**config.mk**
```make
export PLATFORM = ihp-sg13g2
export DESIGN_NAME = imem_loader
export DESIGN_NICKNAME = d
export VERILOG_FILES = /design/src/rtl/imem_loader.sv
export SDC_FILE = /design/constraint.sdc
export NUM_CORES = 1
export LEC_CHECK = 0
export BUFFER_PORTS_ARGS = -buffer_cell sg13g2_buf_2
export CAP_MARGIN = 20
export CORE_UTILIZATION = 59
export DETAILED_ROUTE_END_ITERATION = 10
export PLACE_DENSITY = 0.78
export REMOVE_ABC_BUFFERS = 1
export SLEW_MARGIN = 20
export SYNTH_ARGS = -nofsm -noshare
export SYNTH_HDL_FRONTEND = slang
export SYNTH_SLANG_ARGS = --single-unit
```
**constraint.sdc**
```tcl
create_clock -name clk -period 1.95 [get_ports clk]
set_clock_uncertainty 0.2 [all_clocks]
set_input_delay 0.39 -clock clk [delete_from_list [all_inputs] [get_ports clk]]
set_output_delay 0.39 -clock clk [all_outputs]
set_load 0.01 [all_outputs]
```
**src/rtl/imem_loader.sv**
```systemverilog
// ============================================================================
// Module      : imem_loader
// Description : Boot-time instruction-memory loader. Parses a framed byte
//               stream (magic, 16-bit word count, little-endian payload,
//               XOR checksum), writes 32-bit words into instruction RAM and
//               holds the CPU in reset until a verified load completes.
// Revision    : 1.0 - initial release
// ============================================================================
`default_nettype none

module imem_loader #(
    parameter int         ADDR_WIDTH = 10,
    parameter logic [7:0] MAGIC      = 8'hA5
) (
    input  logic                  clk,
    input  logic                  rst_n,
    input  logic                  start,
    input  logic                  in_valid,
    input  logic [7:0]            in_data,
    output logic                  in_ready,
    output logic                  wr_en,
    output logic [ADDR_WIDTH-1:0] wr_addr,
    output logic [31:0]           wr_data,
    output logic                  cpu_rst_n,
    output logic                  done,
    output logic                  error
);

    typedef enum logic [2:0] {
        S_IDLE   = 3'd0,
        S_LEN_LO = 3'd1,
        S_LEN_HI = 3'd2,
        S_DATA   = 3'd3,
        S_CHECK  = 3'd4,
        S_DONE   = 3'd5,
        S_ERROR  = 3'd6
    } state_t;

    // Largest legal word count; counts above this cannot fit in the RAM.
    localparam logic [16:0] c_capacity = 17'd1 << ADDR_WIDTH;
    localparam logic [ADDR_WIDTH-1:0] c_addr_one = ADDR_WIDTH'(1);

    state_t                state_q,    state_d;
    logic [15:0]           len_q,      len_d;
    logic [15:0]           word_cnt_q, word_cnt_d;
    logic [ADDR_WIDTH-1:0] addr_q,     addr_d;
    logic [1:0]            byte_idx_q, byte_idx_d;
    logic [23:0]           shift_q,    shift_d;
    logic [7:0]            csum_q,     csum_d;
    logic                  wr_en_q,    wr_en_d;
    logic [ADDR_WIDTH-1:0] wr_addr_q,  wr_addr_d;
    logic [31:0]           wr_data_q,  wr_data_d;

    logic                  w_take;
    logic [15:0]           w_len;
    logic [31:0]           w_word;
    logic [15:0]           w_cnt_next;

    // Handshake and datapath helpers: the new byte completes the length or
    // the word on top of what was already captured.
    assign w_take     = in_valid && in_ready;
    assign w_len      = {in_data, len_q[7:0]};
    assign w_word     = {in_data, shift_q};
    assign w_cnt_next = word_cnt_q + 16'd1;

    // Status outputs are pure decodes of the registered state.
    assign in_ready  = (state_q != S_DONE) && (state_q != S_ERROR);
    assign done      = (state_q == S_DONE);
    assign cpu_rst_n = (state_q == S_DONE);
    assign error     = (state_q == S_ERROR);
    assign wr_en     = wr_en_q;
    assign wr_addr   = wr_addr_q;
    assign wr_data   = wr_data_q;

    // Next-state and datapath update for each accepted byte.
    always_comb begin
        state_d    = state_q;
        len_d      = len_q;
        word_cnt_d = word_cnt_q;
        addr_d     = addr_q;
        byte_idx_d = byte_idx_q;
        shift_d    = shift_q;
        csum_d     = csum_q;
        wr_en_d    = 1'b0;
        wr_addr_d  = wr_addr_q;
        wr_data_d  = wr_data_q;

        case (state_q)
            S_IDLE: begin
                // Anything other than the magic byte is silently consumed.
                if (w_take && (in_data == MAGIC)) begin
                    state_d = S_LEN_LO;
                end
            end

            S_LEN_LO: begin
                if (w_take) begin
                    len_d[7:0] = in_data;
                    state_d    = S_LEN_HI;
                end
            end

            S_LEN_HI: begin
                if (w_take) begin
                    len_d      = w_len;
                    word_cnt_d = 16'd0;
                    csum_d     = 8'd0;
                    byte_idx_d = 2'd0;
                    addr_d     = '0;
                    if ({1'b0, w_len} > c_capacity) begin
                        state_d = S_ERROR;
                    end else if (w_len == 16'd0) begin
                        state_d = S_CHECK;
                    end else begin
                        state_d = S_DATA;
                    end
                end
            end

            S_DATA: begin
                if (w_take) begin
                    shift_d    = w_word[31:8];
                    csum_d     = csum_q ^ in_data;
                    byte_idx_d = byte_idx_q + 2'd1;
                    if (byte_idx_q == 2'd3) begin
                        // Fourth byte: the word is complete, write it out.
                        wr_en_d    = 1'b1;
                        wr_addr_d  = addr_q;
                        wr_data_d  = w_word;
                        addr_d     = addr_q + c_addr_one;
                        word_cnt_d = w_cnt_next;
                        if (w_cnt_next == len_q) begin
                            state_d = S_CHECK;
                        end
                    end
                end
            end

            S_CHECK: begin
                if (w_take) begin
                    state_d = (in_data == csum_q) ? S_DONE : S_ERROR;
                end
            end

            S_DONE, S_ERROR: begin
                // Rearm for another frame; RAM contents are left untouched.
                if (start) begin
                    state_d = S_IDLE;
                    addr_d  = '0;
                end
            end

            default: begin
                state_d = S_IDLE;
            end
        endcase
    end

    // State and datapath registers with asynchronous active-low reset.
    always_ff @(posedge clk or negedge rst_n) begin
        if (!rst_n) begin
            state_q    <= S_IDLE;
            len_q      <= 16'd0;
            word_cnt_q <= 16'd0;
            addr_q     <= '0;
            byte_idx_q <= 2'd0;
            shift_q    <= 24'd0;
            csum_q     <= 8'd0;
            wr_en_q    <= 1'b0;
            wr_addr_q  <= '0;
            wr_data_q  <= 32'd0;
        end else begin
            state_q    <= state_d;
            len_q      <= len_d;
            word_cnt_q <= word_cnt_d;
            addr_q     <= addr_d;
            byte_idx_q <= byte_idx_d;
            shift_q    <= shift_d;
            csum_q     <= csum_d;
            wr_en_q    <= wr_en_d;
            wr_addr_q  <= wr_addr_d;
            wr_data_q  <= wr_data_d;
        end
    end

endmodule

`default_nettype wire
```
==> PnR_summary.wiki, run 1 <==
{| class="wikitable"
! Metric !! Value
|-
| Starting density of the core || 0.613
|-
| Cells on Worst Hold Path || 3
|-
| TritonCTS clock tree || done
|-
| Detail Placement HPWL || 14400 um
|-
| Detail Route Antenna Nets || 0
|-
| Number of cells in the design after placement || 663
|-
| Cell count after synthesis || 587
|-
| Clock network latency to the later pin of the worst-skew pair || 0.42 ns
|-
| Slew at the pin closest to its max-slew limit || 0.297 ns
|-
| Multi-input gate area || 4370 um2
|-
| Capturing point of the worst reg2reg path || state_q[2]$_DFFE_PN0P_
|-
| Setup slack of the most critical reg-to-reg path || 0.16 ns
|-
| Fill count || 797
|-
| Number of levels the H-tree was split into || 5
|-
| Cell Pwr Density || 671 nW/um2
|-
| Number of global-route vias before repair || 4736
|-
| Antenna violations before repair || 0
|-
| Outcome || finished with violations
|-
| Xor/xnor cell area share of the yosys netlist || 0.0315
|-
| Cells along the critical path || inv_2, buf_2, nor2_1, and2_1, nor2_1, buf_2
|-
| Type of the most critical hold path || input pin to flop
|-
| Maximum fanout along the worst path || 8
|-
| Slew HR || 0.882
|-
| Final clock period utilization by the worst path || 0.947
|-
| Crit Path Class || flop to primary output
|-
| Min Clock Period, post-route || 1.85 ns
|-
| Global-route total usage across every layer || 0.0917
|-
| Achievable frequency || 542 MHz
|-
| Detailed-route DRC error count || 0
|-
| Final RePlAce weighted congestion || 0.480
|-
| Tot Pwr || 8360 uW
|-
| Count of input and output buffers || 58
|-
| Max capacitance violation total || 0
|-
| Main combinational cell family by area after synthesis || simple AND/OR/NAND/NOR gates
|-
| Post-synthesis sequential area ratio || 0.541
|-
| Clock transition at path regs || 0.04 ns
|-
| Pins over their fanout limit || 1
|-
| CTS Sinks || 122
|-
| TAP cells || 0
|-
| Maximum number of pins on one net before global-route repair || 17
|-
| Worst stage delay on the critical path || 0.24 ns
|-
| Global-route wire length before repair || 31300 um
|-
| Proportion of layout cells with a drive suffix above 1 || 0.173
|-
| Number of failing setup endpoints in the final timing report || 0
|-
| Violated checks || fanout limit
|-
| Final worst slack || 0.104 ns
|-
| Cell row count || 35
|-
| Number of nets in the finished design || 730
|-
| Total non-filler cell area in the finished layout || 12500 um2
|-
| Crit path max-delay cell type || dfrbpq_2
|-
| Number of distinct library cell variants in the gate-level netlist after synthesis || 34
|-
| Routed WL per cell || 27.0 um
|-
| Post-synthesis to final-layout area growth || 12.8%
|-
| Maximum clock path buffer count || 3
|-
| Crit-path leading delay family || simple AND/OR/NAND/NOR gates
|-
| CP bufs+invs || 3
|-
| VDD IR max || 8470 uV
|-
| RR Startpoint || word_cnt_q[2]$_DFFE_PN0P_
|-
| Cell area after synthesis || 11100 um2
|-
| Pleak || 0.436 uW
|-
| Worst hold slack || 0.0285 ns
|-
| Worst endpoint required time || 1.36 ns
|-
| Share of synthesized area spent on multiplexers || 0.110
|-
| Post-synthesis compound-gate area fraction || 0.108
|-
| R2R cell count || 7
|-
| Final-report max-slew violation count || 0
|-
| Via-per-instance ratio || 6.50
|-
| Clock root buffer || buf_4
|-
| Critical Path Source Type || flop
|-
| Endpoint of the worst hold-timing path || shift_q[22]$_DFFE_PN0P_
|-
| Critical path endpoint category || primary output
|-
| Setup slack at placement || 0.0730 ns
|-
| Ys Warns || 1
|-
| Data arrival time of the worst path || 1.26 ns
|-
| I/O pin cnt || 59
|-
| Number of clock buffers inserted by TritonCTS || 49
|-
| Avg Synthesized Cell Area || 18.8 um2
|-
| Post-route non-filler standard cell count || 722
|-
| Vertical extent of the die || 172 um
|-
| Hold Violations, Final || 0
|-
| DRT Wirelength || 19500 um
|-
| Count of routing violations after the opening detailed-route iteration || 249
|-
| Post-placement cell area || 11500 um2
|-
| Die Footprint || 29500 um2
|-
| Synth Register Bits || 122
|-
| Hold Startpoint || in_data[6]
|-
| Antenna diode instance count || 0
|-
| DRT Pass-1 Iters || 6
|-
| Sum of overflow across all layers after global routing || 0
|-
| Detailed-route via count || 4690
|-
| Reg area || 5980 um2
|-
| Synthesized-area fraction occupied by and/or/nand/nor cells || 0.145
|-
| Width of the chip || 172 um
|-
| Core Region || 18000 um2
|-
| Unrepaired setup endpoints after global routing || false
|}
[routing by layer]
metal	vias to the layer above	wire [um]	global-route usage
Metal5	-	0	0
Metal4	0	697	0.00185
Metal3	127	8260	0.135
Metal2	2162	10500	0.241
Metal1	2401	-	-
[stage by stage]
stage / setup TNS [ns] / utilization
finish: 0 / 0.691
global route: 0 / 0.691
CTS: 0 / 0.689
detailed placement: 0 / 0.639
global placement: 0 / 0.639
floorplan: -47.90 / -
[synthesized netlist by cell type]
cell      instances  area [um2]
nor2b_1           6        54.4
xnor2_1          18         261
a22oi_1           6        65.1
nor4_2            2        43.5
or3_2             2        29.0
and4_2            1        16.3
nand2_1          48         348
buf_8             5         118
and2_1           15         136
o21ai_1          88         798
dfrbpq_1        122        5980
or4_2             1        16.3
mux2_1           67        1220
nand4_1          12         131
and3_1            6        76.2
or2_1             6        54.4
nor3_1            6        54.4
nor3_2            2        32.7
nand2b_1          7        63.5
nand3b_1          7        88.9
a221oi_1          4        58.1
nand3_1          21         191
a21o_1            9         114
a21oi_1          18         163
buf_2            14         127
inv_1            23         125
or4_1             1        14.5
and4_1            1        14.5
buf_16            2        90.7
buf_4             4        58.1
nor4_1            5        54.4
buf_1            26         189
xor2_1            6        87.1
nor2_1           26         189
[state kept, by name (all words and copies together), names as in the netlist]
name        count
wr_en           1
wr_data        32
wr_addr        10
csum_q          8
state_q         3
byte_idx_q      2
addr_q         10
len_q          16
word_cnt_q     16
shift_q        24
[what timing repair did]
action	in CTS	in global routing
resized for setup	1	2
pin swaps	0	1
endpoints found under the setup margin	3	4
endpoints found under the hold margin	1	1
hold buffers	1	1
setup buffers	0	2
[worst max path at each step]
stage                                 to  slack (ns)  depth (start not counted)                    from
2_1_floorplan  word_cnt_q[2]$_DFFE_PN0P_       -1.10                          7                in_valid
3_3_place_gp       csum_q[4]$_DFFE_PN0P_        0.13                          8                in_valid
3_5_place_dp       csum_q[2]$_DFFE_PN0P_        0.07                          8                in_valid
4_1_cts                         in_ready       0.003                          6  state_q[0]$_DFFE_PN0P_
5_1_grt                         in_ready       0.003                          5  state_q[2]$_DFFE_PN0P_
6_report                        in_ready        0.10                          6  state_q[0]$_DFFE_PN0P_
[area by class of cell]
type                            instances  share of cell area
Clock buffer                           49              0.0687
Clock inverter                          6             0.00262
Inverter                               23              0.0102
Multi-Input combinational cell        391               0.351
Sequential cell                       122               0.480
Timing Repair Buffer                  131              0.0882
[worst register-to-register path, stage by stage, from the launching register on]
cell      delay [ns]
dfrbpq_1        0.24
nand4_1         0.30
buf_1           0.16
nor3_2          0.15
mux2_1          0.16
nand3_1         0.13
or4_1           0.23
o21ai_1         0.09
[power breakdown]
part	switching, uW	internal [uW]	total [uW]
Combinational	789	800	1590
Clock	756	1220	1980
Sequential	354	4440	4790
Total	1900	6460	8360
[kinds of logic (layout without fill, tap and decap cells)]
group,after synthesis,after routing
AOI/OAI and AO/OA,125,125
xor gates and xnor gates,24,24
and+or+nand+nor,175,175
muxes,67,67
DFF,122,122
buffers and inverters,74,209
[placed cells by master (no fill, tap or decap), types with 7 or more instances in the layout]
master,n
and2_1,15
buf_2,64
o21ai_1,88
buf_1,63
nand4_1,12
xnor2_1,18
a21o_1,9
buf_8,16
nand3_1,21
a21oi_1,18
nor2_1,26
nand2b_1,7
buf_4,35
dfrbpq_1,121
mux2_1,67
inv_1,28
nand2_1,48
nand3b_1,7
No activity file was read; power rests on OpenSTA's default activity.
==> inputs of run 2 (changes only) <==
CORE_UTILIZATION = 60   (was 59)
CTS_BUF_LIST = sg13g2_buf_8   (was unset)
CTS_CLUSTER_DIAMETER = 200   (was unset)
PLACE_DENSITY = 0.84   (was 0.78)
==> PnR_summary.wiki, run 2 (synthesized netlist as in run 1, its figures left out) <==
{| class="wikitable"
! Metric !! Value
|-
| Outcome || finished with violations
|-
| Violated checks || fanout limit
|-
| Number of clock buffers inserted by TritonCTS || 49 (unchanged)
|-
| Slew HR || 0.849 (-0.0325)
|-
| Path length in cells of the critical path || 5 (-1)
|-
| Sw frac || 0.228 (+0.000857)
|-
| Clock root buffer || buf_8
|-
| Fill count || 717 (-10%)
|-
| TAP cells || 0 (unchanged)
|-
| Final RePlAce weighted congestion || 0.501 (+4.5%)
|-
| Data arrival time of the worst path || 1.20 ns (-0.06 ns)
|-
| Number of global-route vias before repair || 4804 (+1.4%)
|-
| Width of the chip || 171 um (-0.67%)
|-
| Final worst slack || 0.163 ns (+0.0596 ns)
|-
| Post-synthesis to final-layout area growth || 15.1%
|-
| Setup slack at placement || 0.0901 ns (+0.0171 ns)
|-
| Switching pwr || 2090 uW (+10%)
|-
| Seq pwr share || 0.526 (-0.047)
|-
| Type of the most critical hold path || flop to flop
|-
| Unrepaired setup endpoints after global routing || false
|-
| Total routed wire length on the Metal2 layer || 11400 um (+8.1%)
|-
| Count of input and output buffers || 58 (unchanged)
|-
| Cells along the critical path || buf_1, nor2b_1, and2_1, nor2_1, buf_2
|-
| Slew at the pin closest to its max-slew limit || 0.379 ns (+0.0815 ns)
|-
| Clock power frac || 0.297 (+0.060)
|-
| Min Clock Period, post-route || 1.79 ns (-0.0596 ns)
|-
| Detailed-route via count || 4873 (+3.9%)
|-
| Number of nets in the finished design || 725 (-0.68%)
|-
| Most frequent standard cell in the layout excluding fill and tap cells || dfrbpq_1
|-
| Number of levels the H-tree was split into || 5 (unchanged)
|-
| Detail Placement HPWL || 14800 um (+2.3%)
|-
| Maximum number of pins on one net before global-route repair || 17 (unchanged)
|-
| Metal4 track utilization from global routing || 0.00734 (+0.00550)
|-
| Clock transition at path regs || 0.03 ns (about the same)
|-
| Worst endpoint required time || 1.36 ns (about the same)
|-
| Most frequent cells in the layout || dfrbpq_1, o21ai_1, mux2_1
|-
| Capturing point of the worst reg2reg path || state_q[1]$_DFFE_PN0P_
|-
| Critical path endpoint category || primary output
|-
| Routed WL per cell || 29.5 um (+9.2%)
|-
| Count of routing violations after the opening detailed-route iteration || 364 (+46%)
|-
| Detail Route Antenna Nets || 0 (unchanged)
|-
| Tot Pwr || 9180 uW (+9.8%)
|-
| Critical Path Source Type || flop
|-
| Maximum clock path buffer count || 3 (unchanged)
|-
| Metal3 demand-to-capacity share in global routing || 0.142 (+0.00669)
|-
| Worst stage delay on the critical path || 0.23 ns (about the same)
|-
| Global-route wire length before repair || 33000 um (+5.5%)
|-
| TritonCTS clock tree || done
|-
| CTS Sinks || 122 (unchanged)
|-
| Internal Pwr Total || 7090 uW (+9.6%)
|-
| Final clock period utilization by the worst path || 0.916 (-0.0306)
|-
| Cell row count || 35 (unchanged)
|-
| Cell Pwr Density || 722 nW/um2 (+7.5%)
|-
| DRT Wirelength || 21200 um (+8.4%)
|-
| Setup crit end || in_ready
|-
| Sum of overflow across all layers after global routing || 0 (unchanged)
|-
| I/O pin cnt || 59 (unchanged)
|-
| Crit path max-delay cell type || dfrbpq_1
|-
| RR Startpoint || word_cnt_q[9]$_DFFE_PN0P_
|-
| Part of the total power dissipated in combinational logic || 0.178 (-0.012)
|-
| Antenna violations before repair || 0 (unchanged)
|-
| Max capacitance violation total || 0 (unchanged)
|-
| Clock network latency to the later pin of the worst-skew pair || 0.30 ns (-0.12 ns)
|-
| Achievable frequency || 560 MHz (+3.3%)
|-
| Vertical extent of the die || 171 um (-0.67%)
|-
| Starting density of the core || 0.617 (+0.00435)
|-
| Core Region || 17900 um2 (-0.70%)
|-
| Metal3 layer wire length in the routed design || 8570 um (+3.7%)
|-
| Antenna diode instance count || 0 (unchanged)
|-
| Crit-path leading delay family || simple AND/OR/NAND/NOR gates
|-
| Pins over their fanout limit || 1 (unchanged)
|-
| R2R cell count || 6 (-1)
|-
| Maximum fanout along the worst path || 8 (unchanged)
|-
| Die Footprint || 29200 um2 (-1.3%)
|-
| Final-report max-slew violation count || 0 (unchanged)
|-
| DRT Pass-1 Iters || 4 (-2)
|-
| Setup slack of the most critical reg-to-reg path || 0.18 ns (+0.02 ns)
|-
| Most crowded layer after global routing || Metal2
|-
| Hold Startpoint || wr_data[17]$_DFFE_PN0P_
|-
| VDD IR max || 8480 uV (about the same)
|-
| CP bufs+invs || 2 (-1)
|-
| WL Metal4 || 1180 um (+69%)
|-
| Global-route total usage across every layer || 0.0991 (+0.00737)
|-
| Flip-flop count of the largest register after layout || 32 (unchanged)
|-
| Via-per-instance ratio || 6.80 (+4.6%)
|-
| Crit Path Class || flop to primary output
|-
| Hold Violations, Final || 0 (unchanged)
|-
| Number of failing setup endpoints in the final timing report || 0 (unchanged)
|-
| Detailed-route DRC error count || 0 (unchanged)
|-
| CP startpoint || state_q[2]$_DFFE_PN0P_
|-
| Proportion of layout cells with a drive suffix above 1 || 0.173 (-0.000187)
|-
| Pleak || 0.432 uW (-0.91%)
|-
| Metal2 Usage GRT || 0.261 (+0.0195)
|}
-- run 2: cell types whose count changed in the layout (fill, tap and decap cells not counted) --
cell	delta
buf_8	+34
buf_4	-33
buf_1	-2
buf_2	-2
dlygate4sd3_1	-2
-- run 2: cell type report --
| class | instances | area [um2] | area share |
|---|---|---|---|
| Clock buffer | 49 | 1160 | 0.0908 |
| Multi-Input combinational cell | 391 | 4370 | 0.344 |
| Clock inverter | 6 | 32.7 | 0.00257 |
| Sequential cell | 122 | 5980 | 0.470 |
| Inverter | 23 | 127 | 0.00998 |
| Timing Repair Buffer | 126 | 1060 | 0.0831 |
-- run 2: per-stage QoR --
stage | hold slack [ns] | area, um2 | utilization | TNS (ns) | cells
2_1_floorplan | 0.0722 | 10500 | - | -47.90 | 536
3_3_place_gp | 0.0710 | 11500 | 0.642 | 0 | 660
3_5_place_dp | 0.0835 | 11500 | 0.642 | 0 | 660
4_1_cts | 0.0851 | 12700 | 0.709 | 0 | 715
5_1_grt | 0.103 | 12700 | 0.710 | 0 | 717
6_report | 0.0822 | 12700 | 0.710 | 0 | 717
-- run 2: what timing repair did --
item / 4_1_cts / 5_1_grt
resized for setup: 0 / 2
setup buffers: 0 / 2
hold buffers: 0 / 0
setup endpoints to repair: 0 / 4
hold endpoints to repair: 0 / 0
-- run 2: layer usage --
layer	up-vias	share of wire
Metal5	-	0
Metal4	0	0.056
Metal3	203	0.41
Metal2	2275	0.54
Metal1	2395	-
-- run 2: worst min path at each step --
stage | end | slack [ns] | cells past startpoint
floorplan | shift_q[10]$_DFFE_PN0P_ | 0.07 | 2
global placement | wr_data[22]$_DFFE_PN0P_ | 0.07 | 2
detailed placement | wr_data[21]$_DFFE_PN0P_ | 0.08 | 2
CTS | wr_data[17]$_DFFE_PN0P_ | 0.09 | 2
global route | wr_data[17]$_DFFE_PN0P_ | 0.10 | 2
finish | wr_data[17]$_DFFE_PN0P_ | 0.08 | 2
-- run 2: worst reg2reg max path, stage by stage (launching register included) --
cell and delay [ns]:
dfrbpq_1 0.27, nand3_1 0.22, nor4_2 0.27, mux2_1 0.23
a22oi_1 0.16, and4_2 0.22, a22oi_1 0.07
-- run 2: power by group through the flow --
stage | registers (uW) | logic (uW) | clock network (uW)
after global placement | 4800 | 1510 | 0
after detailed placement | 4830 | 1580 | 0
final | 4830 | 1630 | 2720
after floorplan | 4790 | 960 | 0
after CTS | 4820 | 1620 | 2710
after global routing | 4890 | 1780 | 2850
==> inputs of run 3 (changes only) <==
clock period = 2 ns   (was 1.95 ns; I/O delays follow)
==> PnR_summary.wiki, run 3 (synthesized netlist as in run 1, its figures left out) <==
{| class="wikitable"
! Metric !! Value
|-
| Worst endpoint required time || 1.95 ns (+0.59 ns)
|-
| Clock transition at path regs || 0.02 ns (about the same)
|-
| TAP cells || 0 (unchanged)
|-
| VDD IR max || 15900 uV (+88%)
|-
| Routed WL per cell || 28.5 um (-3.2%)
|-
| Min Clock Period, post-route || 1.87 ns
|-
| Core Region || 17900 um2 (unchanged)
|-
| CTS Sinks || 122 (unchanged)
|-
| Most frequent standard cell in the layout excluding fill and tap cells || dfrbpq_1
|-
| Antenna diode instance count || 0 (unchanged)
|-
| R2R cell count || 7 (+1)
|-
| CP startpoint || word_cnt_q[6]$_DFFE_PN0P_
|-
| Violated checks || fanout limit
|-
| Detail Route Antenna Nets || 0 (unchanged)
|-
| DRT Pass-1 Iters || 5 (+1)
|-
| Count of input and output buffers || 58 (unchanged)
|-
| Crit path max-delay cell type || nand4_1
|-
| Utilization of the core after routing || 0.712 (+0.00122)
|-
| Type of the most critical hold path || flop to flop
|-
| Hold Buf Count CTS || 0 (unchanged)
|-
| Flip-flop count of the largest register after layout || 32 (unchanged)
|-
| DRT Wirelength || 20600 um (-2.6%)
|-
| Total routed wire length on the Metal2 layer || 11000 um (-3.6%)
|-
| Worst stage delay on the critical path || 0.31 ns (+0.08 ns)
|-
| I/O pin cnt || 59 (unchanged)
|-
| RR Startpoint || word_cnt_q[6]$_DFFE_PN0P_
|-
| Cells along the critical path || nand4_1, buf_1, nor3_2, mux2_1, nand3_1, nor4_2, a221oi_1
|-
| Proportion of layout cells with a drive suffix above 1 || 0.175 (+0.00157)
|-
| Slew HR || 0.820 (-0.0292)
|-
| Maximum number of pins on one net before global-route repair || 17 (unchanged)
|-
| Hold Violations, Final || 0 (unchanged)
|-
| Detail Placement HPWL || 14400 um (-2.7%)
|-
| Setup slack of the most critical reg-to-reg path || 0.13 ns (-0.05 ns)
|-
| Die Footprint || 29200 um2 (unchanged)
|-
| Global-route wire length before repair || 33200 um (+0.50%)
|-
| Number of levels the H-tree was split into || 5 (unchanged)
|-
| Slew at the pin closest to its max-slew limit || 0.452 ns (+0.0732 ns)
|-
| Via-per-instance ratio || 6.73 (-0.98%)
|-
| Width of the chip || 171 um (unchanged)
|-
| Worst hold slack || 0.0862 ns (+0.00399 ns)
|-
| Cell Pwr Density || 701 nW/um2 (-2.9%)
|-
| Most frequent cells in the layout || dfrbpq_1, o21ai_1, mux2_1
|-
| Vertical extent of the die || 171 um (unchanged)
|-
| Number of clock buffers inserted by TritonCTS || 49 (unchanged)
|-
| Number of global-route vias before repair || 4882 (+1.6%)
|-
| Detailed-route DRC error count || 0 (unchanged)
|-
| Achievable frequency || 534 MHz
|-
| Clock network latency to the later pin of the worst-skew pair || 0.30 ns (about the same)
|-
| Final RePlAce weighted congestion || 0.491 (-2.1%)
|-
| Starting density of the core || 0.617 (unchanged)
|-
| Global-route total usage across every layer || 0.0984 (-0.000685)
|-
| Metal3 layer wire length in the routed design || 8520 um (-0.55%)
|-
| Antenna violations before repair || 0 (unchanged)
|-
| Critical Path Source Type || flop
|-
| Data arrival time of the worst path || 1.82 ns (+0.62 ns)
|-
| Max capacitance violation total || 0 (unchanged)
|-
| Clock root buffer || buf_8
|-
| Maximum clock path buffer count || 3 (unchanged)
|-
| Detailed-route via count || 4859 (-0.29%)
|-
| Hold Startpoint || wr_data[19]$_DFFE_PN0P_
|-
| Count of routing violations after the opening detailed-route iteration || 360 (-1.1%)
|-
| Cells on Worst Hold Path || 2 (unchanged)
|-
| Unrepaired setup endpoints after global routing || false
|-
| Outcome || finished with violations
|-
| Post-synthesis to final-layout area growth || 15.3%
|-
| Sum of overflow across all layers after global routing || 0 (unchanged)
|-
| Maximum fanout along the worst path || 6 (-2)
|-
| Pins over their fanout limit || 1 (unchanged)
|-
| Critical path endpoint category || flop
|-
| WL Metal4 || 1090 um (-7.7%)
|-
| Cell row count || 35 (unchanged)
|-
| Number of failing setup endpoints in the final timing report || 0 (unchanged)
|-
| Crit Path Class || flop to flop
|-
| Pleak || 0.424 uW (-1.8%)
|-
| Final clock period utilization by the worst path || 0.936
|-
| Number of nets in the finished design || 730 (+0.69%)
|-
| Final-report max-slew violation count || 0 (unchanged)
|-
| TritonCTS clock tree || done
|}
==> run 3: power breakdown <==
group | total [uW] | switching (uW) | internal [uW]
sequential | 4700 | 363 | 4340
combinational | 1570 | 795 | 777
clock | 2650 | 858 | 1800
==> run 3: worst paths after layout <==
path	end
setup reg to reg	state_q[0]$_DFFE_PN0P_
max in group asynchronous	addr_q[6]$_DFFE_PN0P_
min in group asynchronous	wr_data[27]$_DFFE_PN0P_
hold / removal	wr_data[19]$_DFFE_PN0P_
setup / recovery	state_q[0]$_DFFE_PN0P_
hold reg to reg	wr_data[19]$_DFFE_PN0P_
==> run 3: final cells by class <==
cell class                 instances  area, um2
inverter                          23        127
timing repair buffer             131       1080
clock buffer                      49       1160
clock inverter                     6       32.7
sequential                       122       5980
multi-input combinational        391       4370
fill                             738       5160
==> run 3: repair_timing <==
item / in CTS / in global routing
setup buffers: 0 / 2
resized for setup: 0 / 2
endpoints found under the setup margin: 0 / 6
==> run 3: worst max-delay path: cells and delay by family (launching register included) <==
family / cells / cell delay, ns
and+or+nand+nor: 4 / 0.82
DFF: 1 / 0.24
buffers and inverters: 1 / 0.18
muxes: 1 / 0.16
AOI/OAI and AO/OA: 1 / 0.12
==> run 3: layer usage <==
| metal | global-route usage | up-vias | share of wire |
|---|---|---|---|
| Metal2 | 0.263 | 2247 | 0.53 |
| Metal5 | 0 | - | 0.00058 |
| Metal4 | 0.00172 | 2 | 0.053 |
| Metal1 | - | 2408 | - |
| Metal3 | 0.143 | 202 | 0.41 |
==> run 3: stage by stage <==
stage	cell area (um2)	instances	total power, uW	TNS [ns]	worst slack [ns]
4_1_cts	12700	720	8930	0	0.0567
6_report	12700	722	8930	0	0.128
3_3_place_gp	11500	665	6160	0	0.142
3_5_place_dp	11500	665	6250	0	0.0905
5_1_grt	12700	722	9290	0	0.0377
2_1_floorplan	10500	536	5610	-44.26	-1.06
